### src/rtl/tone_pkg.sv
// tone_pkg: shared FSM state type and default sizing for the tone sequencer
package tone_pkg;
   typedef enum logic [1:0] {IDLE, LOAD, PLAY, FINISH} tone_state_t;
   localparam int NUM_NOTES_DEF = 8;
   localparam int DIV_W_DEF     = 16;
   localparam int DUR_W_DEF     = 8;
   localparam int TICK_DIV_DEF  = 100000;
endpackage

### src/rtl/tone_divider.sv
// tone_divider: loadable half-period divider producing the square wave
module tone_divider #(
   parameter int DIV_W = 16
) (
   input  logic             clk,
   input  logic             reset,
   input  logic             load,
   input  logic [DIV_W-1:0] div,
   output logic             speaker
);
   logic [DIV_W-1:0] r_div;
   logic [DIV_W-1:0] r_cnt;
   logic             r_spk;
   // latch the divisor on load, then toggle every div cycles; a zero divisor is a rest
   always_ff @(posedge clk) begin
      if (reset) begin
         r_div <= '0;
         r_cnt <= '0;
         r_spk <= 1'b0;
      end else if (load) begin
         r_div <= div;
         r_cnt <= div - 1'b1;
         r_spk <= 1'b0;
      end else if (r_div == '0) begin
         r_spk <= 1'b0;
      end else if (r_cnt == '0) begin
         r_cnt <= r_div - 1'b1;
         r_spk <= ~r_spk;
      end else begin
         r_cnt <= r_cnt - 1'b1;
      end
   end
   assign speaker = r_spk;
endmodule

### src/rtl/tone_sequencer.sv
// tone_sequencer: plays a table of (half-period, duration) notes on one pin
module tone_sequencer
   import tone_pkg::*;
#(
   parameter int NUM_NOTES = NUM_NOTES_DEF,
   parameter int DIV_W     = DIV_W_DEF,
   parameter int DUR_W     = DUR_W_DEF,
   parameter int TICK_DIV  = TICK_DIV_DEF
) (
   input  logic                         clk,
   input  logic                         reset,
   input  logic                         start,
   input  logic                         stop,
   input  logic [$clog2(NUM_NOTES):0]   seq_len,
   input  logic                         cfg_we,
   input  logic [$clog2(NUM_NOTES)-1:0] cfg_addr,
   input  logic [DIV_W-1:0]             cfg_div,
   input  logic [DUR_W-1:0]             cfg_dur,
   output logic                         speaker,
   output logic                         busy,
   output logic                         done,
   output logic [$clog2(NUM_NOTES)-1:0] note_idx
);
   localparam int IW = $clog2(NUM_NOTES);
   localparam int LW = IW + 1;
   localparam int PW = $clog2(TICK_DIV + 1);
   localparam logic [LW-1:0] MAX_LEN = LW'(NUM_NOTES);
   localparam logic [PW-1:0] PRE_TOP = PW'(TICK_DIV - 1);
   logic [DIV_W-1:0] r_tab_div [NUM_NOTES];
   logic [DUR_W-1:0] r_tab_dur [NUM_NOTES];
   tone_state_t      r_state;
   logic [IW-1:0]    r_idx;
   logic [LW-1:0]    r_len;
   logic [PW-1:0]    r_pre;
   logic [DUR_W-1:0] r_dur;
   logic             r_busy;
   logic             r_done;
   logic [DIV_W-1:0] w_div;
   logic [DUR_W-1:0] w_dur;
   logic             w_last;
   logic             w_wrap;
   logic             w_end;
   logic             w_load;
   assign w_div  = r_tab_div[r_idx];
   assign w_dur  = r_tab_dur[r_idx];
   assign w_last = {1'b0, r_idx} == r_len - 1'b1;
   assign w_wrap = r_pre == PRE_TOP;
   assign w_end  = (r_state == PLAY) && w_wrap && (r_dur == DUR_W'(1));
   // the divider is held loaded (silent, primed with the current entry) whenever no note is sounding
   assign w_load = stop || (r_state != PLAY) || w_end;
   // note table: writable at any time, never reset; reads see the pre-edge value
   always_ff @(posedge clk) begin
      if (cfg_we) begin
         r_tab_div[cfg_addr] <= cfg_div;
         r_tab_dur[cfg_addr] <= cfg_dur;
      end
   end
   // sequencing FSM with prescaler, duration counter and registered busy/done
   always_ff @(posedge clk) begin
      if (reset) begin
         r_state <= IDLE;
         r_idx   <= '0;
         r_len   <= '0;
         r_pre   <= '0;
         r_dur   <= '0;
         r_busy  <= 1'b0;
         r_done  <= 1'b0;
      end else begin
         r_done <= 1'b0;
         if (stop) begin
            r_state <= IDLE;
            r_idx   <= '0;
            r_busy  <= 1'b0;
         end else begin
            case (r_state)
               IDLE: if (start && seq_len != '0) begin
                  r_state <= LOAD;
                  r_len   <= (seq_len > MAX_LEN) ? MAX_LEN : seq_len;
                  r_idx   <= '0;
                  r_busy  <= 1'b1;
               end
               LOAD: if (w_dur != '0) begin
                  r_state <= PLAY;
                  r_dur   <= w_dur;
                  r_pre   <= '0;
               end else if (w_last) begin
                  r_state <= FINISH;
                  r_busy  <= 1'b0;
                  r_done  <= 1'b1;
               end else begin
                  r_idx <= r_idx + 1'b1;
               end
               PLAY: begin
                  r_pre <= w_wrap ? '0 : r_pre + 1'b1;
                  if (w_wrap) r_dur <= r_dur - 1'b1;
                  if (w_end && w_last) begin
                     r_state <= FINISH;
                     r_busy  <= 1'b0;
                     r_done  <= 1'b1;
                  end else if (w_end) begin
                     r_state <= LOAD;
                     r_idx   <= r_idx + 1'b1;
                  end
               end
               default: r_state <= IDLE;
            endcase
         end
      end
   end
   tone_divider #(.DIV_W(DIV_W)) u_div (
      .clk     (clk),
      .reset   (reset),
      .load    (w_load),
      .div     (w_div),
      .speaker (speaker)
   );
   assign busy     = r_busy;
   assign done     = r_done;
   assign note_idx = r_idx;
endmodule

### config.mk
export PLATFORM = asap7
export DESIGN_NAME = tone_sequencer
export DESIGN_NICKNAME = d
export VERILOG_FILES = /design/src/rtl/tone_pkg.sv /design/src/rtl/tone_divider.sv /design/src/rtl/tone_sequencer.sv
export SDC_FILE = /design/constraint.sdc
export NUM_CORES = 1
export LEC_CHECK = 0
export BUFFER_PORTS_ARGS = -buffer_cell BUFx2_ASAP7_75t_R
export CORE_ASPECT_RATIO = 0.7
export CORE_MARGIN = 2
export CORE_UTILIZATION = 40
export CORNER = TC
export DETAILED_ROUTE_END_ITERATION = 7
export MAX_ROUTING_LAYER = M5
export PLACE_DENSITY = 0.56
export SYNTH_ARGS = -nofsm -noshare
export SYNTH_HDL_FRONTEND = slang
export SYNTH_SLANG_ARGS = --single-unit
### constraint.sdc
# times in ps, capacitances in fF
create_clock -name clk -period 880 [get_ports clk]
set_clock_uncertainty 10 [all_clocks]
set_input_delay 264 -clock clk [delete_from_list [all_inputs] [get_ports clk]]
set_output_delay 264 -clock clk [all_outputs]
set_load 2 [all_outputs]
==> results.yml, run 1 <==
run_status:
  outcome: "complete, no violations"
timing:
  final.min_clock_period_ps: 633.7
  tightest_slew_ps: 223.4
  timing.hold.ws_ps: 51.68
  hold_viol: 0
  fmax_ghz: 1.578
  setup_tns_ps: 0
  rsz0062_at_grt: "no"
  period_share: 0.7201
  max_slew_margin: 0.3017
  report.final.slew_viol_count: 0
  setup_viol: 0
clock_network:
  numCtsBuffers: 16
  cts_tree: "built"
  root_buffer: "BUFx8"
  cts_sinks: 264
  postCtsSetupBuffers: 0
  cts_resized: 0
  htreeDepth: 1
  clk_latency_ps: 87
  clock_path_buffers: 3
  hold_buffers: 0
  path_clk_slew_ps: 17
cells_and_area:
  layout_commonest_cell: "DFFHQNx1"
  layout-drive-gt1-share: 0.2138
  final_util: 0.4249
  final_cell_mix: "DFFHQNx1, AO21x1, NOR2x1"
  syn2layout_area_growth_pct: 4.116
  multi_input_comb_area_sq_um: 97.26
  fill_cells: 2303
  regArea_sq_um: 77.03
  fin_nets: 1490
  n_antenna_cell: 0
yosys:
  synth-async-reset-ratio: 0
  yosysWarnings: 1
  syn_nets: 1512
  yosysTopAreaCell: "DFFHQNx1"
  syn_inst: 1476
  syn_area_sq_um: 187.7
  synth_area_leaders: "DFFHQNx1, AO21x1, NOR2x1"
  synth_cell_types: 39
  synth-seq-area-share: 0.4101
  ys_ff_latch: 264
  synth_ff_type: "DFFHQNx1"
  synth.avg_cell_area_sq_um: 0.1272
  synth.top_cell.area_share: 0.4101
worst_setup_path:
  cpPeakStageDelay_ps: 78
  r2r_end: "r_dur[2]"
  path_max_fanout: 19
  critPathSlowestCell: "AOI21x1"
  critPathKind: "in2reg"
  crit_path_end: "u_div.r_cnt[10]"
  required_ps: 940
  reg2regPathDepth: 9
  crit_arrival_ps: 694
  rrSetupSlack_ps: 280
  cp_cell_sequence: "BUFx2 > OR3x1 > AOI21x1 > BUFx6f > AOI21x1 > AO21x1 > NAND2x1 > OA31x2 > OA31x2"
  cp-start-kind: "input pin"
  critPathLaunch: "stop"
  cp-end-kind: "flip-flop"
grt:
  grtUsagem4: 0.01919
  gr-usage-m3: 0.1161
  grt_use_total: 0.08981
  top_usage_layer: "M2"
  grtUsagem2: 0.1937
  grt_pass1_vias: 10817
  grt_overflow: 0
  grt_max_degree: 89
  grt_pass1_wl_microns: 5943
power:
  ir_drop_mv: 1.574
  comb_power_share: 0.225
  power_frac_clock: 0.264
  net-switching-power_uw: 272.7
  leakage_nw: 159.2
  pwr-share-seq: 0.511
  power_density_nw_per_um2: 5086
  p_sw_frac: 0.2744
  internal-power_uw: 721.1
routing:
  vias_per_cell: 7.484
  wl_per_cell_microns: 2.385
  ant_nets: 0
  wirelength_microns: 3888
  drc: 0
  vias: 12199
  drtPass1Iterations: 4
  drt_iter0_drc: 290
die:
  ios: 42
  die_y_microns: 22.12
  die_x_microns: 29.89
  rows: 66
  coreArea_sq_um: 460.0
  fp.dieArea_sq_um: 661.3
  start_util: 0.4081
placement:
  hpwl_microns: 2438
  io_buffers: 41
  place_congestion: 0.6005
run:
  drv_cap: 0
min_path:
  hp-class: "reg2reg"
## final cells by class
type / instances / share of cell area
clock inverters: 2 / 0.002313
inverters: 128 / 0.02880
flip-flops and latches: 264 / 0.3941
multi-input cells: 988 / 0.4976
repair buffers: 56 / 0.02260
well taps: 166 / 0.02477
clock buffers: 26 / 0.02976
## power groups by stage
| stage | Clock [mW] | Sequential, mW | Combinational, mW |
|---|---|---|---|
| final | 0.262 | 0.508 | 0.224 |
| after global routing | 0.277 | 0.511 | 0.236 |
| after CTS | 0.267 | 0.508 | 0.223 |
| after detailed placement | 0 | 0.519 | 0.222 |
| after global placement | 0 | 0.519 | 0.222 |
| after floorplan | 0 | 0.514 | 0.201 |
## how the worst min path moves through the flow
stage,to,slack (ps),cells after the start,start
CTS,u_div.r_div[7],52,1,u_div.r_div[7]
finish,u_div.r_div[15],52,1,u_div.r_div[15]
detailed placement,u_div.r_div[15],52,1,u_div.r_div[15]
global placement,u_div.r_div[15],51,1,u_div.r_div[15]
global route,u_div.r_div[7],56,1,u_div.r_div[7]
floorplan,u_div.r_div[10],48,1,u_div.r_div[10]
## cell usage after synthesis, types with 13 or more instances
cell type / n
NOR2x1: 209
AOI211x1: 13
OAI21x1: 19
OA21x2: 35
AND4x1: 17
AND3x1: 33
AO21x1: 236
BUFx2: 74
AND2x2: 33
OA211x2: 110
NAND2x1: 107
INVx1: 126
AOI21x1: 27
DFFHQNx1: 264
OR2x2: 18
OR3x1: 57
## critical path, delay by kind of cell
| family | cells | cell delay (ps) |
|---|---|---|
| AO/OA/AOI/OAI | 5 | 216 |
| AND/OR/NAND/NOR | 2 | 106 |
| buffers and inverters | 2 | 92 |
## per-layer routing
metal | part of all wire | wire, microns
M2 | 0.51 | 1970
M3 | 0.40 | 1572
M4 | 0.072 | 278
M5 | 0.017 | 67
M6 | 0 | 0
M7 | 0 | 0
## registers in the layout, indices dropped and copies added (netlist names), named ones only
name / count
r_pre: 17
r_dur: 8
u_div.speaker: 1
done: 1
busy: 1
u_div.r_cnt: 16
r_state: 2
r_len: 4
note_idx: 3
r_tab_div: 128
u_div.r_div: 16
r_tab_dur: 64
## cells by family (layout without fill, tap and decap cells)
group                  after synthesis  count (layout)  synth area share
AO/OA/AOI/OAI                      467             467            0.2625
flip-flops                         264             264            0.4101
XOR/XNOR                            13              13           0.01111
AND/OR/NAND/NOR                    508             508            0.2445
buffers and inverters              224             212           0.07177
## per-stage QoR
stage                     setup slack [ps]  area, sq um  std cells  power (mW)
after floorplan                      274.8        187.7       1476      0.7150
after global placement               169.4        189.2       1602      0.7408
after detailed placement             161.7        189.2       1602      0.7412
after CTS                            255.1        195.4       1630      0.9986
after global routing                 234.9        195.4       1630       1.024
final                                246.3        195.4       1630      0.9940
Power figures use the tool's default switching activity.
==> inputs of run 2 (changes only) <==
ABC_AREA = 1   (was not set)
clock period = 620 ps   (was 880 ps; I/O delays follow)
==> run 2 against run 1 <==
Effect of this change:
- clock power is 44% higher
- sequential cell count stayed put
- core utilization hardly changed
- non-clock buffer count is 13 higher
- combinational power is 55% higher
- register-to-register slack worse by 160 ps
- critical path depth is 4 higher
- first-iteration DRC count is 20% lower
- total power is 44% higher
- largest cell class unchanged
==> results.yml, run 2 <==
worst_setup_path:
  crit_path_end: "u_div.r_cnt[11]"
  required_ps: 676
  crit_arrival_ps: 560
  path_max_fanout: 29
  cp-start-kind: "input pin"
  reg2regPathDepth: 13
  critPathKind: "in2reg"
  r2r_end: "u_div.r_cnt[8]"
  cp-end-kind: "flip-flop"
  critPathLaunch: "stop"
  rrSetupSlack_ps: 120
clock_network:
  root_buffer: "BUFx8"
  numCtsBuffers: 16
  clock_path_buffers: 3
  cts_sinks: 264
  hold_buffers: 0
  cts_resized: 0
  path_clk_slew_ps: 16
  postCtsSetupBuffers: 0
  clk_latency_ps: 87
  htreeDepth: 1
  cts_tree: "built"
timing:
  fmax_ghz: 1.983
  fin_ws_ps: 115.7
  period_share: 0.8134
  setup_tns_ps: 0
  setup_viol: 0
  final.min_clock_period_ps: 504.3
  max_slew_margin: 0.2659
  report.final.slew_viol_count: 0
  rsz0062_at_grt: "no"
  tightest_slew_ps: 234.9
  hold_viol: 0
grt:
  grtUsagem2: 0.1816
  top_usage_layer: "M2"
  gr-usage-m3: 0.1249
  grt_pass1_vias: 11869
  grt_max_degree: 83
  grt_pass1_wl_microns: 6373
  grtUsagem4: 0.01250
  grt_use_total: 0.08791
  grt_overflow: 0
die:
  die_y_microns: 23.03
  rows: 69
  start_util: 0.4096
  ios: 42
  coreArea_sq_um: 505.0
  die_x_microns: 31.18
  fp.dieArea_sq_um: 718.0
routing:
  drt_iter0_drc: 233
  drc: 0
  drt-m2-wl_microns: 2005
  wl_m4_microns: 189
  ant_nets: 0
  vias_per_cell: 7.239
  wirelength_microns: 4086
  drtPass1Iterations: 4
  vias: 13081
  wl_per_cell_microns: 2.261
  wl_m3_microns: 1804
cells_and_area:
  layout-drive-gt1-share: 0.1952
  fin_nets: 1661
  final_cell_mix: "DFFHQNx1, NOR2x1, AO21x1"
  top_register: "r_tab_div"
  fin_area_sq_um: 214.6
  layout_commonest_cell: "DFFHQNx1"
  final_cells: 1807
  n_antenna_cell: 0
  reg_top3: "r_tab_div x128, r_tab_dur x64, r_pre x17"
  syn2layout_area_growth_pct: 3.749
  largest_reg_flops: 128
power:
  comb_power_share: 0.243
  ir_drop_mv: 3.610
  pwr-share-seq: 0.495
  power_frac_clock: 0.263
  net-switching-power_uw: 412.2
  p_sw_frac: 0.2876
  leakage_nw: 176.3
  internal-power_mw: 1.021
  power_density_nw_per_um2: 6676
placement:
  pre_cts_ws_ps: 38.62
  placed_cell_area_sq_um: 208.5
  dpl.cell_count: 1780
  place_congestion: 0.5861
  io_buffers: 41
  hpwl_microns: 2631
min_path:
  hp-class: "reg2reg"
yosys:
  synth_ff_type: "DFFHQNx1"
  synth-async-reset-ratio: 0
  synth.top_cell.area_share: 0.3721
  syn_inst: 1637
  syn_area_sq_um: 206.9
  synth.avg_cell_area_sq_um: 0.1264
  synth-seq-area-share: 0.3721
  synth.cells.most_frequent: "DFFHQNx1, NOR2x1, AO21x1"
  syn_nets: 1673
  yosysWarnings: 1
  synth_most_common_cell: "DFFHQNx1"
  synth_area_leaders: "DFFHQNx1, NOR2x1, AO21x1"
  ys_ff_latch: 264
  yosysTopAreaCell: "DFFHQNx1"
  synth_cell_types: 35
run:
  drv_cap: 0
run_status:
  outcome: "complete, no violations"
run 2: changes by cell type in the layout (fill, tap and decap cells not counted), moves of 21 or more:
cell     change
NAND2x1     +67
OR3x1       -41
OA211x2    -109
NAND3x1     +26
AOI21x1    +100
OA21x2      +81
INVx1       -21
OAI21x1     +64
NOR2x1      +29
run 2: power by group through the flow:
stage / clock network (mW) / logic, mW / registers (mW)
6_report: 0.377 / 0.348 / 0.709
5_1_grt: 0.399 / 0.367 / 0.713
4_1_cts: 0.384 / 0.350 / 0.709
3_5_place_dp: 0 / 0.348 / 0.725
3_3_place_gp: 0 / 0.347 / 0.725
2_1_floorplan: 0 / 0.315 / 0.719
run 2: layer usage:
metal / vias to the layer above / share of wire
M2: 7330 / 0.49
M3: 342 / 0.44
M6: 0 / 0
M5: 0 / 0.021
M7: - / 0
M4: 59 / 0.046
M1: 5350 / -
run 2: worst min path at each step:
stage | startpoint | endpoint | slack (ps) | cells past startpoint
after floorplan | r_dur[4] | r_dur[4] | 50 | 1
after global placement | r_tab_div[3][5] | r_tab_div[3][5] | 55 | 2
after detailed placement | busy | busy | 54 | 3
after CTS | r_tab_dur[3][1] | r_tab_dur[3][1] | 55 | 2
after global routing | r_tab_dur[3][6] | r_tab_dur[3][6] | 56 | 2
final | r_tab_dur[7][5] | r_tab_dur[7][5] | 55 | 2
run 2: final cells by class:
class,instances,area [sq um]
clock buffer,24,5.876
timing repair buffer,69,5.847
clock inverter,3,0.2770
fill,2520,290.4
multi-input combinational,1159,115.3
sequential,264,77.01
inverter,115,5.278
tap,173,5.045
run 2: worst max-delay path, cell delays in order:
cell,delay [ps]
BUFx2,21
INVx1,16
AND3x1,51
INVx2,18
AOI21x1,48
BUFx6f,46
NOR2x1,27
NOR2x1,28
AND2x2,28
NAND2x1,13
NOR2x1,19
XOR2x2,31
AOI21x1,11
run 2: cell families (layout without fill, tap and decap cells):
| group | after synthesis | after routing | synth area share |
|---|---|---|---|
| buffers and inverters | 214 | 211 | 0.07055 |
| XOR/XNOR | 22 | 22 | 0.01713 |
| flip-flops | 264 | 264 | 0.3721 |
| AND/OR/NAND/NOR | 565 | 565 | 0.2572 |
| AO/OA/AOI/OAI | 572 | 572 | 0.2830 |
run 2: through the flow:
| stage | utilization | hold WS (ps) | power (mW) |
|---|---|---|---|
| floorplan | - | 50.38 | 1.033 |
| global placement | 0.4128 | 54.54 | 1.072 |
| detailed placement | 0.4128 | 54.41 | 1.073 |
| CTS | 0.4250 | 55.04 | 1.443 |
| global route | 0.4250 | 56.22 | 1.479 |
| finish | 0.4250 | 54.93 | 1.433 |
